The PDK used here is IHP SG13G2 with a modified .lib file: the timing, capacitance and power values were changed, while the .lef, .gds and wire RC files are unchanged. All results below are for the modified .lib, and differ from what the original PDK gives.

### config.mk
export PLATFORM = ihp-sg13g2
export DESIGN_NAME = seq_pattern_gen
export DESIGN_NICKNAME = d
export VERILOG_FILES = /design/src/rtl/seq_pkg.sv /design/src/rtl/seq_gen_lfsr.sv /design/src/rtl/seq_pattern_gen.sv
export SDC_FILE = /design/constraint.sdc
export NUM_CORES = 1
export LEC_CHECK = 0
export ABC_CLOCK_PERIOD_IN_PS = 2500
export BUFFER_PORTS_ARGS = -buffer_cell sg13g2_buf_2
export CAP_MARGIN = 25
export CORE_AREA = 18 18 81 84
export CTS_CLUSTER_DIAMETER = 100
export DETAILED_ROUTE_END_ITERATION = 10
export DIE_AREA = 0 0 99 102
export LIB_FILES = /design/modified/sg13g2_stdcell_typ_1p20V_25C.lib
export PLACE_DENSITY_LB_ADDON = 0.15
export SYNTH_ARGS = -nofsm -noshare
export SYNTH_HDL_FRONTEND = slang
export SYNTH_SLANG_ARGS = --single-unit
### constraint.sdc
create_clock -name clk -period 2.5 [get_ports clk]
set_clock_uncertainty 0.1 [all_clocks]
set_input_delay 0.5 -clock clk [delete_from_list [all_inputs] [get_ports clk]]
set_output_delay 0.5 -clock clk [all_outputs]
set_load 0.02 [all_outputs]
### src/rtl/seq_pkg.sv
// Shared types and constants for the serial pattern generator.
// Optional LFSR gap fill is enabled by defining SEQ_GEN_LFSR_GAP_EN.
package seq_pkg;

    typedef enum logic [1:0] {
        IDLE,
        SEND,
        GAP
    } seq_gen_state_t;

    localparam int unsigned SEQ_REP_W = 8;

    // x^7 + x^6 + 1: feedback from the two MSBs
    localparam int unsigned LFSR_W    = 7;
    localparam logic [6:0]  LFSR_SEED = 7'h01;
    localparam logic [6:0]  LFSR_TAPS = 7'h60;

endpackage

### src/rtl/seq_gen_lfsr.sv
// 7-bit Fibonacci LFSR supplying pseudo-random gap fill bits.
// Only instantiated when SEQ_GEN_LFSR_GAP_EN is defined.
module seq_gen_lfsr
    import seq_pkg::*;
(
    input  logic clk,
    input  logic reset,
    input  logic advance,
    output logic bit_o
);

    logic [LFSR_W-1:0] lfsr_q;

    always_ff @(posedge clk or negedge reset) begin
        if (!reset) begin
            lfsr_q <= LFSR_SEED;
        end else if (advance) begin
            lfsr_q <= {lfsr_q[LFSR_W-2:0], ^(lfsr_q & LFSR_TAPS)};
        end
    end

    assign bit_o = lfsr_q[LFSR_W-1];

endmodule

### src/rtl/seq_pattern_gen.sv
// Serial pattern transmitter: PATTERN MSB first, repeat_cnt+1 frames separated by gap bits.
// Define SEQ_GEN_LFSR_GAP_EN to fill gaps from an LFSR instead of constant 0.
module seq_pattern_gen
    import seq_pkg::*;
#(
    parameter int unsigned          PATTERN_W = 2,
    parameter logic [PATTERN_W-1:0] PATTERN   = 2'b11,
    parameter int unsigned          GAP_LEN   = 1
) (
    input  logic                 clk,
    input  logic                 reset,
    input  logic                 start,
    input  logic                 abort,
    input  logic [SEQ_REP_W-1:0] repeat_cnt,
    output logic                 out,
    output logic                 out_valid,
    output logic                 busy,
    output logic                 done
);

    localparam int unsigned IDX_W = (PATTERN_W > 1) ? $clog2(PATTERN_W) : 1;
    localparam int unsigned GAP_W = (GAP_LEN > 0) ? $clog2(GAP_LEN + 1) : 1;
    localparam logic [IDX_W-1:0] IDX_LAST = IDX_W'(PATTERN_W - 1);
    localparam logic [GAP_W-1:0] GAP_LAST = (GAP_LEN > 0) ? GAP_W'(GAP_LEN - 1) : '0;

    seq_gen_state_t       state_q, state_d;
    logic [IDX_W-1:0]     idx_q, idx_d;
    logic [GAP_W-1:0]     gap_q, gap_d;
    logic [SEQ_REP_W-1:0] frames_q, frames_d;
    logic                 out_q, out_d;
    logic                 valid_q, valid_d;
    logic                 done_q, done_d;
    logic                 pat_bit;
    logic                 gap_bit;

    assign pat_bit = PATTERN[IDX_LAST - idx_q];

`ifdef SEQ_GEN_LFSR_GAP_EN
    seq_gen_lfsr u_lfsr (
        .clk     (clk),
        .reset   (reset),
        .advance (state_q == GAP),
        .bit_o   (gap_bit)
    );
`else
    assign gap_bit = 1'b0;
`endif

    // The FSM runs one cycle ahead of the output register, so the last
    // output bit is on the line while state_q is already IDLE; valid_q
    // keeps start blocked until the done cycle.
    always_comb begin
        state_d  = state_q;
        idx_d    = idx_q;
        gap_d    = gap_q;
        frames_d = frames_q;
        unique case (state_q)
            IDLE: begin
                if (start && !abort && !valid_q) begin
                    state_d  = SEND;
                    idx_d    = '0;
                    gap_d    = '0;
                    frames_d = repeat_cnt;
                end
            end
            SEND: begin
                if (abort) begin
                    state_d  = IDLE;
                    idx_d    = '0;
                    gap_d    = '0;
                    frames_d = '0;
                end else if (idx_q == IDX_LAST) begin
                    idx_d = '0;
                    if (frames_q == '0) begin
                        state_d = IDLE;
                    end else begin
                        frames_d = frames_q - SEQ_REP_W'(1);
                        gap_d    = '0;
                        state_d  = (GAP_LEN == 0) ? SEND : GAP;
                    end
                end else begin
                    idx_d = idx_q + IDX_W'(1);
                end
            end
            GAP: begin
                if (abort) begin
                    state_d  = IDLE;
                    idx_d    = '0;
                    gap_d    = '0;
                    frames_d = '0;
                end else if (gap_q == GAP_LAST) begin
                    state_d = SEND;
                    idx_d   = '0;
                    gap_d   = '0;
                end else begin
                    gap_d = gap_q + GAP_W'(1);
                end
            end
            default: state_d = IDLE;
        endcase
    end

    always_comb begin
        out_d   = 1'b0;
        valid_d = 1'b0;
        done_d  = 1'b0;
        if (!abort) begin
            if (state_q == SEND) begin
                out_d = pat_bit;
            end else if (state_q == GAP) begin
                out_d = gap_bit;
            end
            valid_d = (state_q != IDLE);
            // Valid still high with the FSM idle marks the final bit cycle.
            done_d  = valid_q && (state_q == IDLE);
        end
    end

    always_ff @(posedge clk or negedge reset) begin
        if (!reset) begin
            state_q  <= IDLE;
            idx_q    <= '0;
            gap_q    <= '0;
            frames_q <= '0;
            out_q    <= 1'b0;
            valid_q  <= 1'b0;
            done_q   <= 1'b0;
        end else begin
            state_q  <= state_d;
            idx_q    <= idx_d;
            gap_q    <= gap_d;
            frames_q <= frames_d;
            out_q    <= out_d;
            valid_q  <= valid_d;
            done_q   <= done_d;
        end
    end

    assign out       = out_q;
    assign out_valid = valid_q;
    assign busy      = valid_q;
    assign done      = done_q;

endmodule

### ihp-sg13g2_excerpts/config.mk
# Some lines of ihp-sg13g2/config.mk
# A value set with ?= is a default, which the design's own settings replace.
export DONT_USE_CELLS += \
sg13g2_lgcp_1 \
sg13g2_sighold \
sg13g2_slgcp_1 \
sg13g2_dfrbp_2
export IO_PLACER_V ?= Metal2
export IO_PLACER_H ?= Metal3
export CORE_MARGIN ?= 17.5
export PLACE_DENSITY ?= 0.65
export MIN_ROUTING_LAYER    ?= Metal2
export MAX_ROUTING_LAYER    ?= Metal5
### ihp-sg13g2_excerpts/tech.lef
# Some lines of ihp-sg13g2/lef/sg13g2_tech.lef
LAYER Metal2
  TYPE ROUTING ;
  DIRECTION VERTICAL ;
  PITCH 0.48 ;
  WIDTH 0.20 ;
END Metal2
LAYER Metal3
  TYPE ROUTING ;
  DIRECTION HORIZONTAL ;
  PITCH 0.42 ;
  WIDTH 0.20 ;
END Metal3
LAYER Metal4
  TYPE ROUTING ;
  DIRECTION VERTICAL ;
  PITCH 0.48 ;
  WIDTH 0.20 ;
END Metal4
LAYER Metal5
  TYPE ROUTING ;
  DIRECTION HORIZONTAL ;
  PITCH 0.42 ;
  WIDTH 0.20 ;
END Metal5
# Some lines of ihp-sg13g2/lef/sg13g2_stdcell.lef
SITE CoreSite
  CLASS CORE ;
  SIZE 0.48 BY 3.78 ;
END CoreSite
### ihp-sg13g2_excerpts/setRC.tcl
# Some lines of ihp-sg13g2/setRC.tcl
# kohm/um and pF/um, for estimates until the routed wires are extracted.
set_layer_rc -layer Metal2 -resistance 2.53519E-03 -capacitance 1.69121E-04
set_layer_rc -layer Metal3 -resistance 1.54329E-03 -capacitance 1.82832E-04
set_layer_rc -layer Metal4 -resistance 6.31424E-04 -capacitance 1.66454E-04
set_layer_rc -layer Metal5 -resistance 6.84051E-04 -capacitance 8.57431E-05
set_wire_rc -signal -resistance 2.07259E-03 -capacitance 1.73072E-04
set_wire_rc -clock -resistance 2.48603E-03 -capacitance 1.44812E-04
### ihp-sg13g2_excerpts/modified/cells.lib
/* modified .lib (not the original values) */
/* Excerpt of the modified library that the flow read. It holds, for a selection of cell families,
   the type with the most total area after synthesis of run 1. Some cells of the worst setup path
   after synthesis of run 1 are included. Delay tables are given for some arcs of that path, cut to
   the rows and columns near its slews and loads. Where several tables fit an arc's edges, the
   slowest sets its delay; tables that set no delay on this path are left out. The other tables are
   samples, cut to their first index points. Everything else is left out. */
/* /design/modified/sg13g2_stdcell_typ_1p20V_25C.lib (modified) */
library (sg13g2_stdcell_typ_1p20V_25C) {
  delay_model : table_lookup;
  capacitive_load_unit (1,pf);
  leakage_power_unit : "1pW";
  time_unit : "1ns";
  voltage_unit : "1V";
  input_threshold_pct_fall : 50;
  input_threshold_pct_rise : 50;
  nom_voltage : 1.2;
  output_threshold_pct_fall : 50;
  output_threshold_pct_rise : 50;
  slew_lower_threshold_pct_fall : 20;
  slew_lower_threshold_pct_rise : 20;
  slew_upper_threshold_pct_fall : 80;
  slew_upper_threshold_pct_rise : 80;
  power_lut_template (POWER_7x7ds1) {
    variable_1 : input_transition_time;
    variable_2 : total_output_net_capacitance;
  }
  lu_table_template (TIMING_DELAY_7x7ds1) {
    variable_1 : input_net_transition;
    variable_2 : total_output_net_capacitance;
  }
  power_lut_template (passive_POWER_7x1ds1) {
    variable_1 : input_transition_time;
  }
  cell (sg13g2_a21oi_1) {
    area : 9.072;
    pin (Y) {
      direction : "output";
      function : "!((A1*A2)+B1)";
      timing () {
        related_pin : "A1";
        timing_sense : negative_unate;
        timing_type : combinational;
        cell_fall (TIMING_DELAY_7x7ds1) {
          index_1 ("0.0966, 0.174, 0.3294, 0.6408");
          index_2 ("0.001, 0.0234, 0.039");
          values ( \
            "0.111185, 0.285585, 0.390243", \
            "0.140723, 0.345442, 0.455923", \
            "0.181643, 0.440238, 0.568923", \
            "0.238759, 0.581676, 0.744081" \
          );
        }
      }
    }
    pin (A1) {
      direction : "input";
      capacitance : 0.00226044;
    }
    pin (A2) {
      direction : "input";
      capacitance : 0.00228712;
    }
    pin (B1) {
      direction : "input";
      capacitance : 0.00215872;
    }
  }
  cell (sg13g2_a22oi_1) {
    area : 10.8486;
    cell_leakage_power : 148.586;
    pin (Y) {
      direction : "output";
      function : "!((A1*A2)+(B1*B2))";
      timing () {
        related_pin : "A1";
        timing_sense : negative_unate;
        timing_type : combinational;
        when : "(A2 * B1)";
        cell_rise (TIMING_DELAY_7x7ds1) {
          index_1 ("0.0966, 0.174");
          index_2 ("0.001, 0.0234, 0.039");
          values ( \
            "0.132885, 0.354547, 0.50126", \
            "0.159814, 0.399458, 0.547484" \
          );
        }
      }
      timing () {
        related_pin : "B1";
        timing_sense : negative_unate;
        timing_type : combinational;
        when : "(A1 * !A2)";
        cell_fall (TIMING_DELAY_7x7ds1) {
          index_1 ("0.0186, 0.0966");
          index_2 ("0.001, 0.0234");
          values ( \
            "0.063649, 0.214687", \
            "0.10542, 0.275036" \
          );
        }
      }
      internal_power () {
        related_pin : "B2";
        rise_power (POWER_7x7ds1) {
          index_1 ("0.0186, 0.0966");
          index_2 ("0.001, 0.0234, 0.039");
          values ( \
            "0.00261978, 0.00286716, 0.00285522", \
            "0.00235169, 0.00263824, 0.00269941" \
          );
        }
      }
    }
    pin (A1) {
      direction : "input";
      capacitance : 0.00232771;
    }
    pin (A2) {
      direction : "input";
      capacitance : 0.00232177;
    }
    pin (B1) {
      direction : "input";
      capacitance : 0.0022784;
    }
    pin (B2) {
      direction : "input";
      capacitance : 0.00226154;
    }
  }
  cell (sg13g2_and2_1) {
    area : 9.072;
    cell_leakage_power : 191.278;
    pin (X) {
      direction : "output";
      function : "(A*B)";
      timing () {
        related_pin : "A";
        timing_sense : positive_unate;
        timing_type : combinational;
        cell_rise (TIMING_DELAY_7x7ds1) {
          index_1 ("0.0186, 0.0966");
          index_2 ("0.001, 0.0234, 0.039");
          values ( \
            "0.08022, 0.163449, 0.21633", \
            "0.11917, 0.203576, 0.256365" \
          );
        }
      }
    }
    pin (A) {
      direction : "input";
      capacitance : 0.0019832;
    }
    pin (B) {
      direction : "input";
      capacitance : 0.00197817;
    }
  }
  cell (sg13g2_buf_4) {
    area : 14.5152;
    pin (X) {
      direction : "output";
      function : "A";
      timing () {
        related_pin : "A";
        timing_sense : positive_unate;
        timing_type : combinational;
        cell_rise (TIMING_DELAY_7x7ds1) {
          index_1 ("0.0186, 0.0966, 0.174");
          index_2 ("0.001, 0.0936");
          values ( \
            "0.0935388, 0.193343", \
            "0.148582, 0.249947", \
            "0.187531, 0.292161" \
          );
        }
      }
    }
    pin (A) {
      direction : "input";
      capacitance : 0.00266555;
    }
  }
  cell (sg13g2_buf_8) {
    area : 23.5872;
    cell_leakage_power : 997.474;
    pin (X) {
      direction : "output";
      function : "A";
    }
    pin (A) {
      direction : "input";
      capacitance : 0.00616736;
    }
  }
  cell (sg13g2_dfrbpq_1) {
    area : 48.9888;
    cell_leakage_power : 658.566;
    pin (Q) {
      direction : "output";
      function : "IQ";
      timing () {
        related_pin : "CLK";
        timing_sense : non_unate;
        timing_type : rising_edge;
        cell_rise (TIMING_DELAY_7x7ds1) {
          index_1 ("0.0186, 0.0966, 0.174");
          index_2 ("0.001, 0.0234, 0.039");
          values ( \
            "0.189138, 0.268083, 0.320495", \
            "0.234598, 0.314239, 0.366792", \
            "0.265658, 0.345152, 0.397692" \
          );
        }
      }
    }
    pin (CLK) {
      direction : "input";
      capacitance : 0.00229883;
      internal_power () {
        rise_power (passive_POWER_7x1ds1) {
          index_1 ("0.0186, 0.0966, 0.174");
          values ( \
            "0.00905838, 0.00874161, 0.00876326" \
          );
        }
      }
    }
    pin (D) {
      direction : "input";
      capacitance : 0.00117828;
    }
    pin (RESET_B) {
      direction : "input";
      capacitance : 0.00422193;
    }
    ff (IQ,IQN) {
      clear : "RESET_B'";
      clocked_on : "CLK";
      next_state : "D";
    }
  }
  cell (sg13g2_inv_1) {
    area : 5.4432;
    cell_leakage_power : 61.7431;
    pin (Y) {
      direction : "output";
      function : "!(A)";
      timing () {
        related_pin : "A";
        timing_sense : negative_unate;
        timing_type : combinational;
        cell_rise (TIMING_DELAY_7x7ds1) {
          index_1 ("0.0186, 0.0966");
          index_2 ("0.001, 0.0234");
          values ( \
            "0.0240607, 0.0993294", \
            "0.0466051, 0.149033" \
          );
        }
      }
    }
    pin (A) {
      direction : "input";
      capacitance : 0.0028101;
    }
  }
  cell (sg13g2_nand2_1) {
    area : 7.2576;
    cell_leakage_power : 95.0574;
    pin (Y) {
      direction : "output";
      function : "!(A*B)";
      timing () {
        related_pin : "A";
        timing_sense : negative_unate;
        timing_type : combinational;
        cell_rise (TIMING_DELAY_7x7ds1) {
          index_1 ("0.0186, 0.0966");
          index_2 ("0.001, 0.0234");
          values ( \
            "0.0306693, 0.117261", \
            "0.0590026, 0.174843" \
          );
        }
      }
    }
    pin (A) {
      direction : "input";
      capacitance : 0.00196243;
    }
    pin (B) {
      direction : "input";
      capacitance : 0.00202512;
    }
  }
  cell (sg13g2_nor2_1) {
    area : 7.2576;
    cell_leakage_power : 80.4358;
    pin (Y) {
      direction : "output";
      function : "!(A+B)";
      timing () {
        related_pin : "A";
        timing_sense : negative_unate;
        timing_type : combinational;
        cell_rise (TIMING_DELAY_7x7ds1) {
          index_1 ("0.0186, 0.0966");
          index_2 ("0.001, 0.0234, 0.039");
          values ( \
            "0.0645998, 0.266292, 0.404552", \
            "0.10104, 0.314222, 0.452946" \
          );
        }
      }
    }
    pin (A) {
      direction : "input";
      capacitance : 0.00200685;
    }
    pin (B) {
      direction : "input";
      capacitance : 0.00192658;
    }
  }
  cell (sg13g2_o21ai_1) {
    area : 9.072;
    cell_leakage_power : 158.3;
    pin (Y) {
      direction : "output";
      function : "!((A1+A2)*B1)";
      timing () {
        related_pin : "A1";
        timing_sense : negative_unate;
        timing_type : combinational;
        cell_rise (TIMING_DELAY_7x7ds1) {
          index_1 ("0.0186, 0.0966, 0.174");
          index_2 ("0.001, 0.0234");
          values ( \
            "0.0815466, 0.272825", \
            "0.116325, 0.312359", \
            "0.138938, 0.346193" \
          );
        }
      }
      internal_power () {
        related_pin : "B1";
        rise_power (POWER_7x7ds1) {
          index_1 ("0.0186, 0.0966, 0.174");
          index_2 ("0.001, 0.0234");
          values ( \
            "0.00119104, 0.00155222", \
            "0.00108318, 0.00138622", \
            "0.00118746, 0.00128449" \
          );
        }
      }
    }
    pin (A1) {
      direction : "input";
      capacitance : 0.00246123;
    }
    pin (A2) {
      direction : "input";
      capacitance : 0.00243864;
    }
    pin (B1) {
      direction : "input";
      capacitance : 0.00234303;
    }
  }
  cell (sg13g2_or2_1) {
    area : 9.072;
    cell_leakage_power : 148.215;
    pin (X) {
      direction : "output";
      function : "(A+B)";
      timing () {
        related_pin : "A";
        timing_sense : positive_unate;
        timing_type : combinational;
        cell_rise (TIMING_DELAY_7x7ds1) {
          index_1 ("0.0186, 0.0966");
          index_2 ("0.001, 0.0234");
          values ( \
            "0.072713, 0.15782", \
            "0.120654, 0.206436" \
          );
        }
      }
    }
    pin (A) {
      direction : "input";
      capacitance : 0.001975;
    }
    pin (B) {
      direction : "input";
      capacitance : 0.0018377;
    }
  }
}
# results with the modified .lib
# After elaboration in Yosys (flattened, before gate mapping)
# Index checks and enable logic that the tools add are counted.
totals:
  wordCells: 62
  regBits: 15
  inputBits: 12
classes:
  magnitude_cmp: 1
  n_mux: 30
  reduce_logical: 13
  n_addsub: 4
  eq_ne: 7
op_table:
  columns: ["op", "count"]
  rows:
  - ["$mux W8", 5]
  - ["$pmux W8 S3", 1]
  - ["$mux W1", 15]
  - ["$mux W2", 6]
  - ["$ne A3 B3 Y1 const B", 3]
  - ["$logic_not A8 Y1", 1]
  - ["$sub A8 B1 Y8 const B", 1]
  - ["$pmux W1 S3", 2]
  - ["$pmux W2 S3", 1]
  - ["$reduce_and A3 Y1", 2]
  - ["$reduce_and A5 Y1", 1]
  - ["$ne A2 B2 Y1 const B", 2]
  - ["$reduce_and A4 Y1", 1]
  - ["$logic_and A1 B1 Y1", 3]
  - ["$reduce_bool A3 Y1", 1]
  - ["$add A1 B1 Y1 const B", 2]
  - ["$eq A2 B1 Y1 const B", 1]
  - ["$eq A2 B2 Y1 const B", 1]
  - ["$logic_not A1 Y1", 2]
  - ["$logic_not A2 Y1", 1]
  - ["$lt A1 B2 Y1 const B", 1]
  - ["$reduce_bool A2 Y1", 1]
  - ["$sub A1 B1 Y1 const A", 1]

# Depth between registers and ports, before layout
# Gate-level depths: netlist of run 1.
depth:
  word_depth: 5
  ltp_mapped: 7
  depth_no_buf: 6

# Worst setup path after synthesis of run 1
# Ideal clock, no wire load.
synth_timing:
  kind: "in2reg"
  startpoint: "input port abort"
  endpoint: "register frames_q[1]"
  required_time_ns: 2.249
  path_slack_ns: 0.832
  setup_ns: 0.151
  arrival_ns: 1.417
  path_stages: 6
  cell_sequence: "buf_4 or2_1 a22oi_1 a22oi_1 a21oi_1 a21o_1"
synth_via:
  elab_chain_cells: 5
synth_rtl:
  columns: ["element", "line", "text"]
  rows:
  - ["start, declared", "seq_pattern_gen.sv:13", "input logic abort,"]
  - ["$logic_not A1 Y1", null, null]
  - ["$logic_and A1 B1 Y1 (2 in a row)", "seq_pattern_gen.sv:59", "if (start && !abort && !valid_q) begin"]
  - ["$ne A2 B2 Y1 (no source line)", null, null]
  - ["$reduce_and A5 Y1 (no source line)", null, null]
  - ["end signal, assigned", "seq_pattern_gen.sv:132", "frames_q <= frames_d;"]
  - ["end, declared", "seq_pattern_gen.sv:29", "logic [SEQ_REP_W-1:0] frames_q, frames_d;"]
# Parallel ways exist; a longest one is shown, timed or not.
# A chain may end at the register's enable or synchronous reset.

# Worst setup path after layout of run 1
# Same ends and word-level chain as after synthesis.

# The excerpt's cells in the synthesized netlist of run 1
synth_cells_by_type:
  columns: ["lib_cell", "count", "area_um2"]
  rows:
  - ["dfrbpq_1", 14, 685.8]
  - ["o21ai_1", 12, 108.9]
  - ["a22oi_1", 8, 86.8]
  - ["a21oi_1", 9, 81.6]
  - ["nor2_1", 11, 79.8]
  - ["inv_1", 7, 38.1]
  - ["nand2_1", 5, 36.3]
  - ["or2_1", 3, 27.2]
  - ["buf_8", 1, 23.6]
  - ["and2_1", 2, 18.1]
  - ["buf_4", 1, 14.5]
  - ["other types (10)", 23, 268.5]
  - ["total", 96, 1469.4]

# Worst setup path after synthesis of run 1, arc by arc
# Ideal clock, no wire load.
synth_path_start:
  kind: "in2reg"
  port_arrival_ns: 0.5000
synth_arcs:
  columns: ["lib_cell", "pins", "edge_in_out", "input_slew_ns", "load_pF", "arc_delay_ns"]
  rows:
  - ["buf_4", "A->X", "rise->rise", 0.0000, 0.0188, 0.0996]
  - ["or2_1", "A->X", "rise->rise", 0.0467, 0.0044, 0.1028]
  - ["a22oi_1", "B1->Y", "rise->fall", 0.0383, 0.0067, 0.1136]
  - ["a22oi_1", "A1->Y", "fall->rise", 0.1247, 0.0105, 0.2396]
  - ["a21oi_1", "A1->Y", "rise->fall", 0.2068, 0.0019, 0.1583]
  - ["a21o_1", "B1->X", "fall->fall", 0.1045, 0.0012, 0.2033]
synth_capture:
  arrival_ns: 1.4172
  required_time_ns: 2.2489
  path_slack_ns: 0.8318

# results with the modified .lib
==> results of run 1 <==
==> power breakdown <==
part           internal [mW]  total [mW]  switching [mW]
combinational         0.0574       0.127          0.0692
sequential             0.320       0.358          0.0376
clock                 0.0183      0.0579          0.0394
total                  0.396       0.543           0.146
==> flip-flops by register name (all words and copies together) (netlist names) <==
name	cells
busy	1
done	1
frames_q	8
idx_q	1
out	1
state_q	2
==> worst min path at each step <==
| stage | from | end | slack [ns] | cells past startpoint |
|---|---|---|---|---|
| CTS | frames_q[3] | frames_q[3] | 0.29 | 2 |
| finish | frames_q[3] | frames_q[3] | 0.29 | 2 |
| global placement | frames_q[3] | frames_q[3] | 0.26 | 2 |
| floorplan | frames_q[3] | frames_q[3] | 0.23 | 2 |
| global route | frames_q[3] | frames_q[3] | 0.33 | 2 |
| detailed placement | frames_q[3] | frames_q[3] | 0.25 | 2 |
==> cell families (layout without fill, tap and decap cells) <==
group | after synthesis | count (layout) | share of synthesized area (%)
compound gates | 34 | 34 | 23.2
flops | 14 | 14 | 46.7
simple gates | 36 | 36 | 23.3
buf+inv | 12 | 27 | 6.79
==> tightest hold or removal path: stages (launching register included) <==
cell and delay [ns]:
dfrbpq_1 0.25, o21ai_1 0.05, o21ai_1 0.06
==> per-stage QoR <==
step                instances  instance area (um2)  setup slack (ns)  hold WS, ns  power [mW]
CTS                       111                 1590             0.748        0.289       0.548
detailed placement        108                 1560             0.496        0.252       0.492
global route              111                 1590             0.591        0.326       0.585
global placement          108                 1560             0.505        0.258       0.493
floorplan                  96                 1470             0.832        0.227       0.458
finish                    111                 1590             0.755        0.290       0.543
==> final cells by class <==
type                    instances  area share [%]
flip-flops and latches         14            43.2
multi-input cells              70            43.1
repair buffers                 17            9.50
inverters                       7            2.40
clock buffers                   3            1.72
==> metal layers <==
metal,track usage (%),up-vias
Metal4,0,0
Metal5,0,-
Metal2,8.65,312
Metal3,6.54,2
Metal1,-,376
==> placed cells by master, fill, tap and decap left out, drive strengths merged, types with 3 or more instances in the layout <==
cell | Yosys | layout
nor2 | 11 | 11
nand2 | 5 | 5
a22oi | 8 | 8
o21ai | 12 | 12
dfrbpq | 14 | 14
a21oi | 9 | 9
nor2b | 4 | 4
a21o | 5 | 5
inv | 7 | 7
buf | 5 | 20
nand2b | 4 | 4
or2 | 3 | 3
nor4 | 3 | 3
==> flow_summary.ini, run 1 <==
[layout]
nNetsFinal = 125
fillerInstances = 271
utilization_pct = 39.5
multiInputGateArea_um2 = 684
final_layout_size_suffix_gt1_share_pct = 21.6
antenna_cells = 0
seq_area_um2 = 686
syn_to_final_growth_pct = 7.90

[placement]
dp_hpwl_um = 1910
io_buffers = 15
gp_congestion = 0.456

[sta]
maxSlewViolCount = 0
worst_pin_slew_ns = 0.461
hold_viol = 0
min_period_over_period_pct = 69.8
rsz0062_at_grt = false
setup_violations = 0
tns_ns = 0
fmax_mhz = 573
fanout_violations = 0
relSlewSlack_pct = 81.6
min_period_ns = 1.74

[synth]
synth.most_common_cell = dfrbpq_1
syn_nets = 108
ys_top_cells_by_count = 14 x dfrbpq_1, 12 x o21ai_1, 11 x nor2_1
ys_ff_latch = 14
ys_warn_count = 1
yosysTopAreaCell = dfrbpq_1
postSynthCellCount = 96
syn_avg_cell_area_um2 = 15.3
synth_top_area_share_pct = 46.7
ys_seq_area_share_pct = 46.7
synth.distinct_cells = 21
mappedNetlistArea_um2 = 1470
synth_area_leaders = dfrbpq_1 47%, o21ai_1 7.4%, a22oi_1 5.9%
yosys_most_used_dff = dfrbpq_1

[worst_setup_path]
criticalPathCategory = in -> reg
cpMaxStageDelayCell = a22oi_1
path_max_fanout = 5
crit_family = compound AO/OA/AOI/OAI gates
path_buf_inv = 2
cp.depth = 7
cp-end-kind = flip-flop
cp.required_ns = 2.49
arrival_ns = 1.74
timing.rr.start = state_q[0]
startpoint = abort
cp_cell_sequence = buf_2 -> buf_1 -> or2_1 -> a22oi_1 -> a22oi_1 -> a21oi_1 -> a21o_1
rr_worst_depth = 6
worst_path_largest_cell_delay_ns = 0.32
reg2reg_to = frames_q[1]
crit_top_cell = a22oi_1
reg2reg_slack_ns = 0.77
cp-start-kind = primary input
worstSetupEndpoint = frames_q[1]

[run]
drv_cap = 0

[floorplanning]
die_h_um = 102
design.portCount = 16
start_util_pct = 36.7
rows = 17
dieArea_um2 = 10100
nWellTaps = 0
die_w_um = 99
fp.coreArea_um2 = 4010

[routing]
wl_metal3_um = 1200
vias_per_cell = 6.22
top_layer = Metal4
wire_per_inst_um = 22.9
firstDrtPassIters = 4
final_antenna_net_count = 0
routed-wl-metal4_um = 4
drcViolationCount = 0
routed_wl_um = 2550
dr.first_iter.drc_count = 75
metal2Wirelength_um = 1340
vias = 690

[clock_network]
cts.path.max_buffers = 2
clkTransAtPathRegs_ns = 0.10
ctsResizeCount = 0
htree_levels = 1
cts_made_buffers = 3
clock_latency_ns = 0.22
cts_hold_buf = 0
tritoncts = built
cts_root_buffer = buf_2
cts.sinks = 14
post-cts-setup-buffers = 0

[run_status]
status = complete, no violations

[worst_hold_path]
hold_path_class = reg -> reg

[grt]
antenna_found_initial = 0
grt_max_degree = 9
grt-ovfl-total = 0
grt_pass1_wl_um = 4150
grt_pass1_vias = 714
track_usage_pct = 3.75

[power_and_ir_drop]
p_leak_nw = 230
power.density_nw_per_um2 = 342
peakVddDrop_v = 0.00236
No activity file was read; power rests on OpenSTA's default activity.
==> run 2: changes to the inputs <==
--- a/config.mk
+++ b/config.mk
@@ -5,7 +5,7 @@
 export SDC_FILE = /design/constraint.sdc
 export NUM_CORES = 1
 export LEC_CHECK = 0
-export ABC_CLOCK_PERIOD_IN_PS = 2500
+export ABC_CLOCK_PERIOD_IN_PS = 1700
 export BUFFER_PORTS_ARGS = -buffer_cell sg13g2_buf_2
 export CAP_MARGIN = 25
 export CORE_AREA = 18 18 81 84
==> constraint.sdc (replaced) <==
create_clock -name clk -period 1.7 [get_ports clk]
set_clock_uncertainty 0.1 [all_clocks]
set_input_delay 0.34 -clock clk [delete_from_list [all_inputs] [get_ports clk]]
set_output_delay 0.34 -clock clk [all_outputs]
set_load 0.02 [all_outputs]
# results with the modified .lib
==> run 2 against run 1 <==
Clock power grew 50%; design area is 5.6% higher; via count increased by 7.8%; register-to-register slack got worse by 0.62 ns; setup slack got worse by 0.61 ns; cell count grew 9.9%; die area stayed put; critical endpoint unchanged; highest routed layer is now Metal5.
==> flow_summary.ini, run 2 (synthesis gave the netlist of run 1 again) <==
[worst_hold_path]
hold_path_class = in -> reg
whs_path_depth = 2

[sta]
setup_violations = 0
tns_ns = 0
maxSlewViolCount = 0
rsz0062_at_grt = false
worst_pin_slew_ns = 0.232
min_period_ns = 1.55
hold_viol = 0
fanout_violations = 0
fmax_mhz = 643
min_period_over_period_pct = 91.5
relSlewSlack_pct = 90.8

[grt]
metal4_usage_pct = 0.141
antenna_found_initial = 0
grt_max_degree = 9
grt.metal2_usage_pct = 9.36
busiest_layer = Metal2
grt_pass1_wl_um = 4340
use_metal3_pct = 6.13
grt_pass1_vias = 797
grt-ovfl-total = 0
track_usage_pct = 3.83

[layout]
final_cell_mix = 18 x buf_2, 13 x buf_1, 12 x o21ai_1, 12 x dfrbpq_1, 10 x nor2_1
largest_register = frames_q
final_layout_size_suffix_gt1_share_pct = 23.0
nNetsFinal = 136
antenna_cells = 0
largest_reg_flops = 8
mostFrequentLayoutCell = buf_2
fin_area_um2 = 1670
reg_top3 = frames_q (8), state_q (2)
syn_to_final_growth_pct = 14.0

[clock_network]
cts_made_buffers = 3
cts.sinks = 14
cts_root_buffer = buf_2
cts.path.max_buffers = 2
htree_levels = 1
cts_hold_buf = 0
clock_latency_ns = 0.23
clkTransAtPathRegs_ns = 0.10
tritoncts = built
post-cts-setup-buffers = 0
ctsResizeCount = 0

[floorplanning]
die_h_um = 102
dieArea_um2 = 10100
start_util_pct = 36.7
design.portCount = 16
fp.coreArea_um2 = 4010
nWellTaps = 0
die_w_um = 99
rows = 17

[worst_setup_path]
cpMaxStageDelayCell = dfrbpq_1
cp-end-kind = flip-flop
cp_cell_sequence = nor4_2 -> and2_1 -> a22oi_1 -> buf_1 -> a21o_1
arrival_ns = 1.56
rr_worst_depth = 5
cp.required_ns = 1.70
criticalPathCategory = reg -> reg
path_max_fanout = 7
worst_path_largest_cell_delay_ns = 0.28
cp-start-kind = flip-flop

[routing]
firstDrtPassIters = 4
vias = 744
routed_wl_um = 2570
vias_per_cell = 6.10
dr.first_iter.drc_count = 63
wire_per_inst_um = 21.1
drcViolationCount = 0
final_antenna_net_count = 0

[placement]
placed_area_um2 = 1640
gp_congestion = 0.455
io_buffers = 15
dp_hpwl_um = 2000

[power_and_ir_drop]
p_leak_nw = 226
power.density_nw_per_um2 = 490
peakVddDrop_v = 0.00284

[run_status]
status = complete, no violations

[run]
drv_cap = 0
run 2: path summary, 6_finish.rpt:
kind                                   from           to  slack, ns
worst max-delay path            frames_q[1]  frames_q[1]       0.15
worst min-delay path                  abort   state_q[0]       0.22
worst max register to register  frames_q[1]  frames_q[1]       0.15
worst min register to register         busy         done       0.29
max in group asynchronous             reset  frames_q[7]       0.94
min in group asynchronous             reset  frames_q[1]       0.30
run 2: per-layer routing:
| layer | vias to the layer above | wire [um] |
|---|---|---|
| Metal3 | 16 | 1170 |
| Metal1 | 396 | - |
| Metal2 | 330 | 1340 |
| Metal5 | - | 3 |
| Metal4 | 2 | 58 |
run 2: through the flow:
stage / total power [mW] / util (%) / hold slack, ns / worst slack [ns] / std cells
final: 0.821 / 41.8 / 0.215 / 0.145 / 122
after CTS: 0.824 / 41.5 / 0.211 / 0.0671 / 122
after floorplan: 0.674 / - / 0.227 / 0.192 / 96
after detailed placement: 0.739 / 40.9 / 0.259 / 0.0103 / 119
after global routing: 0.880 / 41.8 / 0.205 / 0.00510 / 122
after global placement: 0.739 / 40.9 / 0.262 / 0.0330 / 119
run 2: cell type report:
class / count / area, um2
fillers: 257 / 2340
flip-flops and latches: 14 / 689
multi-input cells: 70 / 689
repair buffers: 28 / 230
inverters: 7 / 38.1
clock buffers: 3 / 27.2
run 2: power breakdown:
group / internal [mW] / switching, mW
clock network: 0.0269 / 0.0597
registers: 0.472 / 0.0502
logic: 0.0956 / 0.116
total: 0.595 / 0.226
run 2: critical path, delay by kind of cell, from the launching register on:
family / cells / cell delay, ns
buffers and inverters: 1 / 0.17
DFF: 1 / 0.28
and+or+nand+nor: 2 / 0.51
AOI/OAI and AO/OA: 2 / 0.36
==> run 3: changes to the inputs <==
--- a/config.mk
+++ b/config.mk
@@ -5,7 +5,7 @@
 export SDC_FILE = /design/constraint.sdc
 export NUM_CORES = 1
 export LEC_CHECK = 0
-export ABC_CLOCK_PERIOD_IN_PS = 1700
+export ABC_CLOCK_PERIOD_IN_PS = 1400
 export BUFFER_PORTS_ARGS = -buffer_cell sg13g2_buf_2
 export CAP_MARGIN = 25
 export CORE_AREA = 18 18 81 84
==> constraint.sdc (replaced) <==
create_clock -name clk -period 1.4 [get_ports clk]
set_clock_uncertainty 0.1 [all_clocks]
set_input_delay 0.28 -clock clk [delete_from_list [all_inputs] [get_ports clk]]
set_output_delay 0.28 -clock clk [all_outputs]
set_load 0.02 [all_outputs]
# results with the modified .lib
==> run 3 against run 2 <==
The flow now finishes with violations (negative setup slack); cell count up 25%; setup slack worse by 0.25 ns; first-iteration DRC count down 32%; sequential power up 21%; via count up 10%; sequential share of layout area down 5.2 points; count of clock-buffer cells in the layout up 1; global-route usage up 0.71 points; non-clock buffer count up 30; maximum frequency up 3.3%; routed wire length up 17%; critical endpoint is now frames_q[3]; largest cell class is now multi-input combinational cells; largest power group unchanged.
==> flow_summary.ini, run 3 (synthesis gave the netlist of run 1 again) <==
[run_status]
status = finished with violations
violations = negative setup slack

[layout]
final_cell_mix = 41 x buf_1, 21 x buf_2, 12 x o21ai_1
largest_reg_flops = 8
seq_area_um2 = 693
final_layout_size_suffix_gt1_share_pct = 24.2
reg_top3 = frames_q (8), state_q (2)
fillerInstances = 258
nNetsFinal = 166
antenna_cells = 0
multiInputGateArea_um2 = 708
fin_area_um2 = 1930
largest_register = frames_q
mostFrequentLayoutCell = buf_1
syn_to_final_growth_pct = 31.1

[floorplanning]
fp.coreArea_um2 = 4010
dieArea_um2 = 10100
nWellTaps = 0
start_util_pct = 36.7
rows = 17
die_h_um = 102
die_w_um = 99
design.portCount = 16

[worst_setup_path]
cp-start-kind = flip-flop
cp.required_ns = 1.38
worst_path_largest_cell_delay_ns = 0.27
criticalPathCategory = reg -> reg
cp_cell_sequence = nor2b_2 -> a22oi_1 -> buf_1 -> and2_2 -> a21o_1 -> o21ai_1
cpMaxStageDelayCell = dfrbpq_2
cp-end-kind = flip-flop
arrival_ns = 1.48
path_max_fanout = 5

[placement]
io_buffers = 15
gp_congestion = 0.457
placed_area_um2 = 1810
dp_hpwl_um = 2310

[sta]
relSlewSlack_pct = 90.8
setup_violations = 8
whs_ns = 0.159
fmax_mhz = 665
fin_ws_ns = -0.105
worst_pin_slew_ns = 0.231
rsz0062_at_grt = true
min_period_ns = 1.50
min_period_over_period_pct = 107
hold_viol = 0
maxSlewViolCount = 0
fanout_violations = 0

[clock_network]
cts_hold_buf = 0
cts_root_buffer = buf_2
cts_made_buffers = 3
htree_levels = 1
clkTransAtPathRegs_ns = 0.11
clock_latency_ns = 0.23
cts.path.max_buffers = 2
cts.sinks = 14
tritoncts = built

[grt]
track_usage_pct = 4.54
grt_pass1_wl_um = 5080
grt_pass1_vias = 879
grt-ovfl-total = 0
grt_max_degree = 9
antenna_found_initial = 0

[routing]
wire_per_inst_um = 19.6
final_antenna_net_count = 0
drcViolationCount = 0
routed_wl_um = 3010
dr.first_iter.drc_count = 43
routed-wl-metal4_um = 40
metal2Wirelength_um = 1610
vias_per_cell = 5.37
firstDrtPassIters = 4
vias = 822
wl_metal3_um = 1350

[power_and_ir_drop]
peakVddDrop_v = 0.00264
power.density_nw_per_um2 = 562
p_leak_nw = 201

[run]
drv_cap = 0

[worst_hold_path]
hold_path_class = in -> reg
-- run 3: cell count changes in the layout (fill, tap and decap cells not counted), sizes merged --
cell / previous run / this run
buf: 31 / 62
-- run 3: layer usage --
layer	global-route usage, %	share of wire (%)	vias to the layer above
Metal3	7.06	45	6
Metal5	0	0	-
Metal4	0	1.3	0
Metal1	-	-	458
Metal2	11.5	54	358
-- run 3: final timing paths --
path / startpoint / endpoint / slack (ns) / cells past startpoint
setup / recovery: state_q[0] / frames_q[3] / -0.10 / 6
hold reg to reg: state_q[0] / done / 0.28 / 1
hold / removal: repeat_cnt[7] / frames_q[7] / 0.16 / 3
max in group asynchronous: reset / done / 0.67 / 2
min in group asynchronous: reset / frames_q[5] / 0.25 / 1
setup reg to reg: state_q[0] / frames_q[3] / -0.10 / 6
-- run 3: repair_timing --
item | in CTS | in global routing
gates resized for setup | 5 | 4
pin swaps | 11 | 6
setup buffers | 6 | 3
endpoints found under the setup margin | 9 | 9
hold endpoints to repair | 0 | 0
-- run 3: through the flow --
step	total power [mW]	util, %	setup WS, ns	TNS [ns]	instances
final	1.08	48.1	-0.105	-0.625	153
after global routing	1.17	48.1	-0.253	-1.93	153
after CTS	1.07	47.4	-0.0988	-0.519	151
after detailed placement	0.941	45.0	-0.179	-1.13	141
after global placement	0.937	45.0	-0.152	-1.04	141
after floorplan	0.822	-	-0.0345	-0.0458	96
-- run 3: where the power goes --
part           total, mW  internal, mW  switching, mW
clock              0.114        0.0386         0.0748
sequential         0.630         0.577         0.0530
combinational      0.338         0.159          0.180
total               1.08         0.774          0.307
-- run 3: worst max-delay path: cells and delay by family, from the launching register on --
family / cells / cell delay (ns)
DFF: 1 / 0.27
AOI/OAI and AO/OA: 3 / 0.51
and+or+nand+nor: 2 / 0.33
buffers and inverters: 1 / 0.14
-- run 3: area by class of cell --
type / instances / share of cell area, %
Multi-Input combinational cell: 70 / 36.7
Clock buffer: 4 / 1.79
Inverter: 7 / 1.98
Sequential cell: 14 / 36.0
Timing Repair Buffer: 58 / 23.5
